--- config.mk ---
export PLATFORM = ihp-sg13g2
export DESIGN_NAME = fetch_unit
export DESIGN_NICKNAME = d
export VERILOG_FILES = /design/src/rtl/fetch_unit.sv
export SDC_FILE = /design/constraint.sdc
export NUM_CORES = 1
export LEC_CHECK = 0
export BUFFER_PORTS_ARGS = -buffer_cell sg13g2_buf_2
export CORE_ASPECT_RATIO = 0.6
export CORE_UTILIZATION = 43
export CTS_CLUSTER_DIAMETER = 40
export CTS_CLUSTER_SIZE = 4
export DETAILED_ROUTE_END_ITERATION = 6
export SYNTH_ARGS = -nofsm -noshare
export SYNTH_HDL_FRONTEND = slang
export SYNTH_SLANG_ARGS = --single-unit
--- constraint.sdc ---
create_clock -name iClk -period 1.6 [get_ports iClk]
set_input_delay 0.24 -clock iClk [delete_from_list [all_inputs] [get_ports iClk]]
set_output_delay 0.24 -clock iClk [all_outputs]
set_load 0.03 [all_outputs]
--- src/rtl/fetch_unit.sv ---
// fetch_unit: instruction-fetch stage.
// Owns the PC, issues in-order req/gnt fetches, buffers returned words in a
// small response FIFO and presents {valid, pc, instr} to the IF/ID register.
// A flush redirects the PC and squashes every word still in flight.
// Optional feature macro: FETCH_ALIGN_CHECK_EN (misaligned redirect -> HALT).
module fetch_unit #(
  parameter logic [31:0] RESET_PC  = 32'h0000_0000,
  parameter int          BUF_DEPTH = 2
) (
  input  logic        iClk,
  input  logic        nRst,
  input  logic        iStall,
  input  logic        iFlush,
  input  logic [31:0] iBrTarget,
  output logic        oImemReq,
  output logic [31:0] oImemAddr,
  input  logic        iImemGnt,
  input  logic        iImemRvalid,
  input  logic [31:0] iImemRdata,
  output logic        oValid,
  output logic [31:0] oPC,
  output logic [31:0] oInstr,
  output logic        oMisalign
);

  localparam int PW = $clog2(BUF_DEPTH);
  localparam int CW = PW + 1;

  typedef enum logic {RUN = 1'b0, HALT = 1'b1} state_e;

  state_e          state_q, state_d;
  logic [31:0]     pc_q, pc_d;
  logic [CW-1:0]   inflight_q, inflight_d;
  logic [CW-1:0]   kill_q, kill_d;
  logic [CW-1:0]   count_q, count_d;
  logic [PW-1:0]   wr_q, wr_d, rd_q, rd_d;
  logic [PW-1:0]   tag_wr_q, tag_wr_d, tag_rd_q, tag_rd_d;
  logic            misalign_q, misalign_d;
  logic [31:0]     hold_pc_q, hold_pc_d;
  logic [31:0]     hold_instr_q, hold_instr_d;

  // Data storage: tag queue holds the address of each in-flight request,
  // FIFO holds returned {pc, word} pairs. Neither needs a reset.
  logic [31:0]     tag_mem    [BUF_DEPTH];
  logic [31:0]     fifo_pc    [BUF_DEPTH];
  logic [31:0]     fifo_instr [BUF_DEPTH];

  logic [CW:0]     credit_sum;
  logic            fifo_nonempty;
  logic            grant;
  logic            push;
  logic            pop;
  logic            kill_active;

  // Request credit, handshakes and FIFO-head presentation.
  always_comb begin
    credit_sum    = {1'b0, inflight_q} + {1'b0, count_q};
    fifo_nonempty = (count_q != '0);
    kill_active   = (kill_q != '0);
    oImemReq      = nRst & (state_q == RUN) & ~iFlush &
                    (credit_sum < (CW+1)'(BUF_DEPTH));
    oImemAddr     = pc_q;
    grant         = oImemReq & iImemGnt;
    // Killed (wrong-path) responses never reach the FIFO; a flush also
    // discards a live response arriving in the same cycle.
    push          = iImemRvalid & ~kill_active & ~iFlush;
    oValid        = fifo_nonempty & (state_q == RUN);
    pop           = oValid & ~iStall & ~iFlush;
    oPC           = fifo_nonempty ? fifo_pc[rd_q]    : hold_pc_q;
    oInstr        = fifo_nonempty ? fifo_instr[rd_q] : hold_instr_q;
    oMisalign     = misalign_q;
  end

  // Next-state for PC, credit counters, pointers, FSM and output hold regs.
  always_comb begin
    state_d      = state_q;
    pc_d         = pc_q;
    inflight_d   = inflight_q + CW'(grant) - CW'(iImemRvalid);
    kill_d       = kill_q;
    count_d      = count_q + CW'(push) - CW'(pop);
    wr_d         = push ? wr_q + PW'(1) : wr_q;
    rd_d         = pop  ? rd_q + PW'(1) : rd_q;
    tag_wr_d     = grant       ? tag_wr_q + PW'(1) : tag_wr_q;
    tag_rd_d     = iImemRvalid ? tag_rd_q + PW'(1) : tag_rd_q;
    misalign_d   = misalign_q;
    hold_pc_d    = hold_pc_q;
    hold_instr_d = hold_instr_q;

    // Remember the last presented entry so an empty FIFO keeps outputs steady.
    if (fifo_nonempty) begin
      hold_pc_d    = fifo_pc[rd_q];
      hold_instr_d = fifo_instr[rd_q];
    end

    if (iImemRvalid && kill_active) begin
      kill_d = kill_q - CW'(1);
    end

    if (grant) begin
      pc_d = pc_q + 32'd4;
    end

    if (iFlush) begin
      // Every request still outstanding after this cycle is wrong-path.
      // Grant is impossible here because req is masked by the flush.
      kill_d  = inflight_q - CW'(iImemRvalid);
      count_d = '0;
      wr_d    = '0;
      rd_d    = '0;
      pc_d    = {iBrTarget[31:2], 2'b00};
`ifdef FETCH_ALIGN_CHECK_EN
      if (iBrTarget[1:0] != 2'b00) begin
        state_d    = HALT;
        misalign_d = 1'b1;
      end else begin
        state_d    = RUN;
        misalign_d = 1'b0;
      end
`else
      state_d    = RUN;
      misalign_d = 1'b0;
`endif
    end
  end

`ifndef FETCH_ALIGN_CHECK_EN
  // Target low bits are simply dropped when the alignment trap is disabled.
  logic unused_tgt_lo;
  assign unused_tgt_lo = ^iBrTarget[1:0];
`endif

  // Control and output-hold registers.
  always_ff @(posedge iClk or negedge nRst) begin
    if (!nRst) begin
      state_q      <= RUN;
      pc_q         <= RESET_PC;
      inflight_q   <= '0;
      kill_q       <= '0;
      count_q      <= '0;
      wr_q         <= '0;
      rd_q         <= '0;
      tag_wr_q     <= '0;
      tag_rd_q     <= '0;
      misalign_q   <= 1'b0;
      hold_pc_q    <= '0;
      hold_instr_q <= '0;
    end else begin
      state_q      <= state_d;
      pc_q         <= pc_d;
      inflight_q   <= inflight_d;
      kill_q       <= kill_d;
      count_q      <= count_d;
      wr_q         <= wr_d;
      rd_q         <= rd_d;
      tag_wr_q     <= tag_wr_d;
      tag_rd_q     <= tag_rd_d;
      misalign_q   <= misalign_d;
      hold_pc_q    <= hold_pc_d;
      hold_instr_q <= hold_instr_d;
    end
  end

  // Tag queue and response FIFO storage writes.
  always_ff @(posedge iClk) begin
    if (grant) begin
      tag_mem[tag_wr_q] <= pc_q;
    end
    if (push) begin
      fifo_pc[wr_q]    <= tag_mem[tag_rd_q];
      fifo_instr[wr_q] <= iImemRdata;
    end
  end

endmodule
==> impl_metrics.env, run 1 <==
export IMPL_viasPerCell=5.51
export IMPL_coreArea_sq_um=53500
export IMPL_synth_distinct_cells=33
export IMPL_worst_setup_path_start_kind="flip-flop"
export IMPL_synth_most_common_cell="dfrbpq_1"
export IMPL_hold_class="in2reg"
export IMPL_setup_viol=0
export IMPL_grt_pass1_vias=10500
export IMPL_drv_fanout=1
export IMPL_num_rows=47
export IMPL_power_uw=32800
export IMPL_n_tap_cell=0
export IMPL_finalCritPeriodShare_pct=94.1
export IMPL_cts_tree="built"
export IMPL_ff2ff_path_depth=6
export IMPL_netlist_area_leader_share_pct=60.3
export IMPL_cpMostUsedCell="buf_4"
export IMPL_violations="fanout limit"
export IMPL_hp_start="iBrTarget[16]"
export IMPL_switchingPower_uw=7350
export IMPL_rsz0062_at_grt="yes"
export IMPL_path_class="reg2out"
export IMPL_relSlewSlack_pct=86.5
export IMPL_crit_buf_inv=4
export IMPL_grt_pass1_wl_um=70300
export IMPL_finalNetCount=1803
export IMPL_p_leak_uw=1.64
export IMPL_pwr_share_clk_pct=36.0
export IMPL_die_h_um=216
export IMPL_htree_num_levels=4
export IMPL_timing_setup_tns_ns=0
export IMPL_cts_path_max_buffers=3
export IMPL_postPlaceCellArea_sq_um=26800
export IMPL_required_ns=1.36
export IMPL_r2r_start="oImemAddr[2]"
export IMPL_ys_seq_area_share_pct=60.3
export IMPL_r2r_setup_slack_ns=0.13
export IMPL_worstHoldPathCells=3
export IMPL_ant_nets=0
export IMPL_start_util_pct=43.8
export IMPL_status="complete, but fails checks"
export IMPL_grt_max_degree=17
export IMPL_ys_top_cells_by_count="288 x dfrbpq_1, 170 x a21oi_1, 121 x mux2_1"
export IMPL_synth_area_leader_cell="dfrbpq_1"
export IMPL_intPower_uw=25400
export IMPL_crit_chain="nor2_2, buf_4, buf_4, buf_1, nand2_1, o21ai_1, buf_2"
export IMPL_io_buffers=163
export IMPL_cts_hold_buffers=0
export IMPL_die_w_um=336
export IMPL_drtIter0Drc=348
export IMPL_fin_crit_ns=1.50
export IMPL_ys_flop_type="dfrbpq_1"
export IMPL_yosys_warnings=1
export IMPL_globalplace_congestion=0.499
export IMPL_final_max_slew_viol_count=0
export IMPL_critPathArrivalTime_ns=1.26
export IMPL_hold_end="oImemAddr[16]"
export IMPL_vdd_ir_drop_max_mv=27.2
export IMPL_insertion_delay_ns=0.32
export IMPL_multiInputGateArea_sq_um=8150
export IMPL_clock_sinks=288
export IMPL_worstPathMaxFanout=8
export IMPL_hpwlAfterDp_um=34200
export IMPL_die_area_sq_um=72600
export IMPL_cts_buffers=91
export IMPL_wl_per_cell_um=25.7
export IMPL_critical_path_slowest_cell="dfrbpq_2"
export IMPL_power_density_nw_per_um2=1040
export IMPL_worstReg2RegEnd="oImemAddr[17]"
export IMPL_design_area_sq_um=31400
export IMPL_cts_root_buf="buf_16"
export IMPL_drc=0
export IMPL_syn_avg_cell_area_sq_um=19.5
export IMPL_grt_usage_pct=8.21
export IMPL_drive_above_1_share_pct=18.9
export IMPL_n_fill_cell=2731
export IMPL_maxCapViolations=0
export IMPL_diodes=0
export IMPL_dr_pass1_iters=7
export IMPL_finalHoldViolations=0
export IMPL_max_freq_ghz=0.665
export IMPL_pin_count=169
export IMPL_end_kind="output port"
export IMPL_register_area_sq_um=14100
export IMPL_vias=9598
export IMPL_ys_ff_latch=288
export IMPL_synth_area_sq_um=23400
export IMPL_antenna_found_initial=0
export IMPL_cts_clk_slew_worst_paths_ns=0.02
export IMPL_crit_family="buffers and inverters"
export IMPL_switching_share_pct=22.4
export IMPL_p_comb_share_pct=18.7
export IMPL_routed_wl_um=44800
export IMPL_syn2layout_area_growth_pct=34.1
export IMPL_worst_pin_slew_ns=0.338
export IMPL_max_stage_delay_ns=0.21
export IMPL_power_frac_seq_pct=45.3
export IMPL_skew_ns=0.0116
export IMPL_overflow=0
export IMPL_synth_area_leaders="dfrbpq_1 60%, mux2_1 9.4%, a21oi_1 6.6%"
export IMPL_synthesis_instances=1203
[worst reg2reg max path, stage delays in order (launching register included)]
cell and delay, ns:
dfrbpq_1 0.19, nand4_1 0.23, buf_2 0.19, nor4_2 0.29
nand4_1 0.22, mux2_1 0.18, nand2_1 0.05
[state kept, by name, indices dropped and copies added (netlist names)]
| name | cells |
|---|---|
| count_q | 2 |
| fifo_instr | 64 |
| fifo_pc | 60 |
| hold_instr_q | 32 |
| hold_pc_q | 32 |
| inflight_q | 2 |
| kill_q | 2 |
| oImemAddr | 30 |
| rd_q | 1 |
| tag_mem | 60 |
| tag_rd_q | 1 |
| tag_wr_q | 1 |
| wr_q | 1 |
[repair_timing]
action / CTS / global route
setup endpoints to repair: 51 / 50
cloned: 0 / 0
pin swaps: 0 / 7
resized for setup: 10 / 20
setup buffers: 0 / 10
[stage by stage]
step / std cells / util [%] / hold WS, ns / setup WS [ns]
after floorplan: 1388 / - / 0.263 / 0.0888
after global placement: 1630 / 50.1 / 0.262 / 0.101
after detailed placement: 1630 / 50.1 / 0.265 / 0.0811
after CTS: 1732 / 58.4 / 0.0616 / 0.00301
after global routing: 1742 / 58.7 / 0.0547 / -0.0253
final: 1742 / 58.7 / 0.0931 / 0.0952
[final cells by class]
| type | count | share of cell area (%) |
|---|---|---|
| clock buffer | 97 | 14.0 |
| clock inverter | 5 | 0.104 |
| inverter | 18 | 0.312 |
| multi-input combinational | 786 | 26.0 |
| sequential | 288 | 44.9 |
| tie | 187 | 4.32 |
| timing repair buffer | 361 | 10.4 |
[layer usage]
layer	vias to the layer above	routed length (um)	GRT usage, %
Metal5	-	0	0
Metal3	76	21300	14.4
Metal4	0	442	0
Metal2	4297	23000	18.8
Metal1	5225	-	-
[layout by cell type (no fill, tap or decap), drive strengths merged]
cell type,Yosys,routed
xor2,3,3
and2,3,3
a21o,3,3
dfrbpq,288,288
and4,7,7
a22oi,16,16
o21ai,90,90
nand3,31,31
buf,109,458
tielo,1,3
xnor2,7,7
or3,2,2
tiehi,1,184
nor2,86,86
nand2b,4,4
nor4,3,3
nor3,11,11
a221oi,3,3
and3,2,2
or2,2,2
or4,1,1
nor2b,105,105
nand2,100,100
inv,18,23
mux2,121,121
a21oi,170,170
nand4,16,16
[logic make-up (layout without fill, tap and decap cells)]
family / after synthesis / in the layout / share of synthesized area (%)
AOI/OAI and AO/OA: 282 / 282 / 11.2
xor gates and xnor gates: 10 / 10 / 0.620
buffers and inverters: 127 / 481 / 4.92
DFF: 288 / 288 / 60.3
muxes: 121 / 121 / 9.38
other: 2 / 187 / 0.0620
and+or+nand+nor: 373 / 373 / 13.6
[how the worst max path moves through the flow]
| stage | from | end | slack, ns | depth (start not counted) |
|---|---|---|---|---|
| 2_1_floorplan | oImemAddr[20] | oImemAddr[31] | 0.09 | 9 |
| 3_3_place_gp | nRst | oImemAddr[23] | 0.10 | 8 |
| 3_5_place_dp | iImemRvalid | fifo_pc[0][28] | 0.08 | 8 |
| 4_1_cts | count_q[0] | oPC[5] | 0.003 | 7 |
| 5_1_grt | rd_q | oPC[5] | -0.03 | 7 |
| 6_report | count_q[0] | oPC[5] | 0.1 | 7 |
[power groups by stage]
stage	sequential, uW	clock [uW]	combinational, uW
6_report	14900	11800	6110
5_1_grt	15100	12200	6810
4_1_cts	14900	11900	6140
3_5_place_dp	14900	0	6070
3_3_place_gp	14800	0	5950
2_1_floorplan	14700	0	4160
Note: power is estimated with default switching activity, not from simulation.
==> run 2: changes to the inputs <==
--- a/config.mk
+++ b/config.mk
@@ -5,6 +5,7 @@
 export SDC_FILE = /design/constraint.sdc
 export NUM_CORES = 1
 export LEC_CHECK = 0
+export ABC_AREA = 1
 export BUFFER_PORTS_ARGS = -buffer_cell sg13g2_buf_2
 export CORE_ASPECT_RATIO = 0.6
 export CORE_UTILIZATION = 43
==> run 2 against run 1 <==
Effect of this change:
- the flow finishes with violations (fanout limit, setup timing)
- highest routed layer is now Metal5
- sequential share of layout area is 1.1 points lower
- critical endpoint is now oImemAddr[31]
- clock skew fell by 0.0025 ns
- area after synthesis down 3.5%
- critical path type is now reg2reg
- sequential power barely moved
- critical path depth up 11
- cell count up 6.0%
- combinational power is 7.9% higher
- utilization increased by 4.0 points
- maximum frequency decreased by 34%
==> impl_metrics.env, run 2 <==
export IMPL_status="complete, but fails checks"
export IMPL_violations="fanout limit, setup timing"
export IMPL_fin_cells=1847
export IMPL_drc=0
export IMPL_timing_hold_ws_ns=0.107
export IMPL_relSlewSlack_pct=88.7
export IMPL_grt_pass1_wl_um=71900
export IMPL_vias=9982
export IMPL_synth_area_sq_um=22600
export IMPL_fin_crit_ns=2.29
export IMPL_pre_cts_slack_ns=-0.669
export IMPL_grt_usage_pct=8.63
export IMPL_cts_tree="built"
export IMPL_intPower_uw=25400
export IMPL_cts_hold_buffers=0
export IMPL_p_leak_uw=1.47
export IMPL_io_buffers=163
export IMPL_switching_share_pct=23.1
export IMPL_finalHoldViolations=0
export IMPL_largest_reg_flops=64
export IMPL_finalCritPeriodShare_pct=143
export IMPL_critPathArrivalTime_ns=2.48
export IMPL_wl_per_cell_um=25.8
export IMPL_hold_class="in2reg"
export IMPL_synth_area_leader_cell="dfrbpq_1"
export IMPL_ant_nets=0
export IMPL_ys_top_cells_by_count="288 x dfrbpq_1, 188 x nand2_1, 136 x inv_1"
export IMPL_power_uw=33100
export IMPL_die_h_um=213
export IMPL_grt_max_degree=17
export IMPL_max_freq_ghz=0.437
export IMPL_yosys_warnings=1
export IMPL_n_fill_cell=2500
export IMPL_dr_pass1_iters=7
export IMPL_synth_most_common_cell="dfrbpq_1"
export IMPL_ys_ff_latch=288
export IMPL_cts_clk_slew_worst_paths_ns=0.02
export IMPL_ys_seq_area_share_pct=62.5
export IMPL_register_area_sq_um=14100
export IMPL_overflow=0
export IMPL_p_comb_share_pct=19.9
export IMPL_die_w_um=331
export IMPL_power_density_nw_per_um2=1030
export IMPL_n_tap_cell=0
export IMPL_synth_area_leaders="dfrbpq_1 62%, mux2_1 7.2%, nand2_1 6.0%"
export IMPL_synth_distinct_cells=23
export IMPL_maxCapViolations=0
export IMPL_globalplace_congestion=0.497
export IMPL_final_common_cell="dfrbpq_1"
export IMPL_grt_pass1_vias=10700
export IMPL_num_rows=46
export IMPL_worst_setup_path_start_kind="flip-flop"
export IMPL_worst_pin_slew_ns=0.284
export IMPL_finalNetCount=1906
export IMPL_path_class="reg2reg"
export IMPL_synthesis_instances=1215
export IMPL_htree_num_levels=4
export IMPL_viasPerCell=5.40
export IMPL_multiInputGateArea_sq_um=7150
export IMPL_pwr_share_clk_pct=35.8
export IMPL_antenna_found_initial=0
export IMPL_insertion_delay_ns=0.31
export IMPL_top_regs="fifo_instr x64, fifo_pc x60, tag_mem x60"
export IMPL_pin_count=169
export IMPL_netlist_area_leader_share_pct=62.5
export IMPL_syn2layout_area_growth_pct=42.5
export IMPL_drive_above_1_share_pct=20.7
export IMPL_end_kind="flip-flop"
export IMPL_rsz0062_at_grt="yes"
export IMPL_skew_ns=0.00900
export IMPL_coreArea_sq_um=51300
export IMPL_regMostFlops="fifo_instr"
export IMPL_drv_fanout=1
export IMPL_final_max_slew_viol_count=0
export IMPL_switchingPower_uw=7650
export IMPL_clock_sinks=288
export IMPL_vdd_ir_drop_max_mv=26.0
export IMPL_required_ns=1.79
export IMPL_drtIter0Drc=362
export IMPL_ys_flop_type="dfrbpq_1"
export IMPL_routed_wl_um=47600
export IMPL_hpwlAfterDp_um=35000
export IMPL_diodes=0
export IMPL_placed_cells=1672
export IMPL_layout_common_cells="281 x dfrbpq_1, 194 x buf_2, 186 x nand2_1, 184 x buf_1, 184 x tiehi"
export IMPL_setup_viol=17
export IMPL_timing_final_ws_setup_ns=-0.686
export IMPL_cts_path_max_buffers=3
export IMPL_worstPathMaxFanout=3
export IMPL_start_util_pct=44.0
export IMPL_cts_buffers=90
export IMPL_power_frac_seq_pct=44.3
export IMPL_die_area_sq_um=70300
export IMPL_syn_avg_cell_area_sq_um=18.6
export IMPL_cts_root_buf="buf_16"
[run 2: per-stage QoR]
stage | area (sq um) | util (%) | setup TNS (ns)
3_3_place_gp | 26500 | 51.6 | -4.35
3_5_place_dp | 26500 | 51.6 | -4.60
4_1_cts | 31300 | 61.0 | -5.15
6_report | 32200 | 62.7 | -9.32
2_1_floorplan | 24000 | - | -6.51
5_1_grt | 32200 | 62.7 | -12.41
[run 2: what timing repair did]
item                                    CTS  global route
cloned                                    0             0
gates resized for setup                  42            66
endpoints found under the setup margin   76            72
setup buffers                            12           107
pin swaps                                11            27
[run 2: worst paths after layout]
kind                       slack (ns)            end          from  cells past startpoint
setup / recovery                -0.69  oImemAddr[31]  oImemAddr[2]                     18
max in group asynchronous        0.59  oImemAddr[21]          nRst                      5
hold / removal                   0.11   oImemAddr[2]  iBrTarget[2]                      3
setup reg to reg                -0.69  oImemAddr[31]  oImemAddr[2]                     18
hold reg to reg                  0.27   hold_pc_q[0]  hold_pc_q[0]                      1
min in group asynchronous        0.48   oImemAddr[2]          nRst                      3
[run 2: final cells by class]
| class | count | share of cell area [%] |
|---|---|---|
| flip-flops and latches | 288 | 43.9 |
| multi-input cells | 701 | 22.2 |
| clock buffers | 100 | 13.7 |
| repair buffers | 426 | 13.5 |
| tie cells | 187 | 4.22 |
| inverters | 142 | 2.45 |
| clock inverters | 3 | 0.0564 |
[run 2: worst max-delay path: stages, from the launching register on]
cell      delay [ns]
dfrbpq_2        0.18
nand2_2         0.06
nor3_2          0.08
nand4_1         0.17
nor3_2          0.13
nand4_1         0.17
nor3_2          0.14
nand4_1         0.19
nor3_2          0.14
buf_8           0.11
nand3_1         0.08
buf_4           0.10
nor3_2          0.09
nand3_1         0.15
nor3_2          0.14
nand2_2         0.08
nand2_2         0.03
nand3_1         0.08
nand2_1         0.04
[run 2: cells by family (layout without fill, tap and decap cells)]
group	after synthesis	in the layout	share of synthesized area, %
AOI/OAI and AO/OA	312	312	13.2
DFF	288	288	62.5
and+or+nand+nor	280	280	9.62
buffers and inverters	224	671	6.18
muxes	90	90	7.23
xor gates and xnor gates	19	19	1.22
other	2	187	0.0643
[run 2: layer usage]
layer	global-route usage [%]	vias up	routed length [um]
Metal1	-	5367	-
Metal2	17.7	4497	23000
Metal3	16.8	116	24200
Metal4	0	2	411
Metal5	0	-	6
[run 2: power groups by stage]
stage	clock [uW]	combinational (uW)	sequential, uW
final	11900	6590	14700
after floorplan	0	3760	14500
after global placement	0	5840	14600
after detailed placement	0	5930	14700
after CTS	11900	6170	14700
after global routing	12300	7270	14900
==> run 3: changes to the inputs <==
--- a/config.mk
+++ b/config.mk
@@ -5,13 +5,13 @@
 export SDC_FILE = /design/constraint.sdc
 export NUM_CORES = 1
 export LEC_CHECK = 0
-export ABC_AREA = 1
 export BUFFER_PORTS_ARGS = -buffer_cell sg13g2_buf_2
 export CORE_ASPECT_RATIO = 0.6
 export CORE_UTILIZATION = 43
 export CTS_CLUSTER_DIAMETER = 40
 export CTS_CLUSTER_SIZE = 4
 export DETAILED_ROUTE_END_ITERATION = 6
+export SETUP_SLACK_MARGIN = 0.5
 export SYNTH_ARGS = -nofsm -noshare
 export SYNTH_HDL_FRONTEND = slang
 export SYNTH_SLANG_ARGS = --single-unit
==> run 3 against run 2 <==
Effect of this change:
- the flow finishes with violations (fanout limit)
- clock power about the same
- non-clock buffer count is 112 higher
- wire length increased by 8.1%
- cell count rose by 4.4%
- global-route usage is 0.23 points higher
- sequential power barely moved
- first-iteration DRC count rose by 56%
- register-to-register slack improved by 0.77 ns
- combinational power is 26% higher
- critical path type unchanged
- largest cell class unchanged
- largest power group unchanged
- highest routed layer unchanged
==> impl_metrics.env, run 3 (synthesis results as in run 1) <==
export IMPL_cts_clk_slew_worst_paths_ns=0.02
export IMPL_drc=0
export IMPL_rsz0062_at_grt="yes"
export IMPL_io_buffers=163
export IMPL_power_density_nw_per_um2=968
export IMPL_final_common_cell="dfrbpq_1"
export IMPL_metal2_length_um=27200
export IMPL_relSlewSlack_pct=87.8
export IMPL_hpwlAfterDp_um=34200
export IMPL_die_area_sq_um=72600
export IMPL_grt_pass1_vias=11000
export IMPL_htree_num_levels=4
export IMPL_die_w_um=336
export IMPL_num_rows=47
export IMPL_timing_final_ws_setup_ns=0.0787
export IMPL_dr_pass1_iters=4
export IMPL_globalplace_congestion=0.508
export IMPL_final_max_slew_viol_count=0
export IMPL_p_leak_uw=1.48
export IMPL_finalCritPeriodShare_pct=95.1
export IMPL_syn2layout_area_growth_pct=55.4
export IMPL_status="complete, but fails checks"
export IMPL_top_layer="Metal5"
export IMPL_routed_wl_um=51500
export IMPL_vias=10600
export IMPL_maxCapViolations=0
export IMPL_timing_hold_ws_ns=0.0918
export IMPL_cts_hold_buffers=0
export IMPL_max_freq_ghz=0.657
export IMPL_largest_reg_flops=64
export IMPL_violations="fanout limit"
export IMPL_cts_buffers=90
export IMPL_start_util_pct=43.8
export IMPL_worstPathMaxFanout=8
export IMPL_cts_tree="built"
export IMPL_grt_pass1_wl_um=75400
export IMPL_hold_class="in2reg"
export IMPL_wl_metal3_um=23000
export IMPL_insertion_delay_ns=0.31
export IMPL_drv_fanout=1
export IMPL_wl_metal4_um=1260
export IMPL_clock_sinks=288
export IMPL_n_tap_cell=0
export IMPL_skew_ns=0.00868
export IMPL_pin_count=169
export IMPL_finalHoldViolations=0
export IMPL_setup_viol=0
export IMPL_finalNetCount=1979
export IMPL_wl_per_cell_um=26.7
export IMPL_path_class="reg2reg"
export IMPL_drive_above_1_share_pct=30.3
export IMPL_die_h_um=216
export IMPL_critPathArrivalTime_ns=1.72
export IMPL_fin_crit_ns=1.52
export IMPL_coreArea_sq_um=53500
export IMPL_worst_pin_slew_ns=0.306
export IMPL_grt_max_degree=17
export IMPL_end_kind="flip-flop"
export IMPL_worst_setup_path_start_kind="flip-flop"
export IMPL_drtIter0Drc=565
export IMPL_vdd_ir_drop_max_mv=23.1
export IMPL_cts_root_buf="buf_16"
export IMPL_required_ns=1.80
export IMPL_diodes=0
export IMPL_viasPerCell=5.48
export IMPL_pre_cts_slack_ns=0.0870
export IMPL_layout_common_cells="270 x dfrbpq_1, 205 x buf_2, 195 x buf_1, 184 x tiehi, 150 x buf_16"
export IMPL_top_regs="fifo_instr x64, fifo_pc x60, tag_mem x60"
export IMPL_timing_setup_tns_ns=0
export IMPL_grt_usage_pct=8.86
export IMPL_cts_path_max_buffers=3
export IMPL_antenna_found_initial=0
export IMPL_ant_nets=0
export IMPL_regMostFlops="fifo_instr"
export IMPL_overflow=0
## run 3: timing repair
| item | in CTS | in global routing |
|---|---|---|
| pin swaps | 79 | 91 |
| setup endpoints to repair | 278 | 294 |
| gates resized for setup | 231 | 231 |
| setup buffers | 131 | 68 |
| hold endpoints to repair | 0 | 0 |
## run 3: where the power goes
part	switching, uW	internal [uW]	total, uW
sequential	975	14000	14900
clock	3090	8850	11900
combinational	3990	4350	8330
## run 3: through the flow
| stage | std cells | util (%) | instance area [sq um] | power [uW] |
|---|---|---|---|---|
| floorplan | 1388 | - | 25200 | 19000 |
| global placement | 1617 | 50.1 | 26800 | 20800 |
| detailed placement | 1618 | 50.1 | 26800 | 21000 |
| CTS | 1861 | 63.4 | 33900 | 34100 |
| global route | 1929 | 68.0 | 36400 | 36600 |
| finish | 1929 | 68.0 | 36400 | 35200 |
## run 3: final cells by class
| class | count | area (sq um) |
|---|---|---|
| multi-input combinational | 786 | 8590 |
| fill | 2273 | 17100 |
| clock buffer | 109 | 4490 |
| sequential | 288 | 14100 |
| timing repair buffer | 538 | 7690 |
| inverter | 18 | 102 |
| clock inverter | 3 | 18.1 |
| tie | 187 | 1360 |
## run 3: layer usage
layer   global-route usage (%)  vias to the layer above
Metal1                       -                     5612
Metal2                    20.5                     4750
Metal3                    15.3                      211
Metal4                   0.180                        4
Metal5                       0                        -
## run 3: critical path, stage by stage, from the launching register on
cell	delay, ns
dfrbpq_2	0.19
buf_8	0.09
buf_16	0.07
buf_16	0.07
buf_8	0.08
nor2b_2	0.05
a21oi_2	0.04
o21ai_1	0.12
buf_1	0.09
buf_1	0.06
buf_1	0.07
buf_1	0.07
buf_1	0.07
buf_1	0.07
buf_1	0.06
buf_1	0.07
buf_1	0.06
buf_2	0.07
## run 3: path summary, 6_finish.rpt
path / startpoint / endpoint / slack, ns / cells past startpoint
min in group asynchronous: nRst / hold_instr_q[6] / 0.36 / 2
hold reg to reg: hold_instr_q[3] / hold_instr_q[3] / 0.29 / 2
hold / removal: iBrTarget[16] / oImemAddr[16] / 0.09 / 3
setup / recovery: rd_q / hold_pc_q[17] / 0.08 / 17
setup reg to reg: rd_q / hold_pc_q[17] / 0.08 / 17
max in group asynchronous: nRst / hold_instr_q[22] / 0.64 / 4
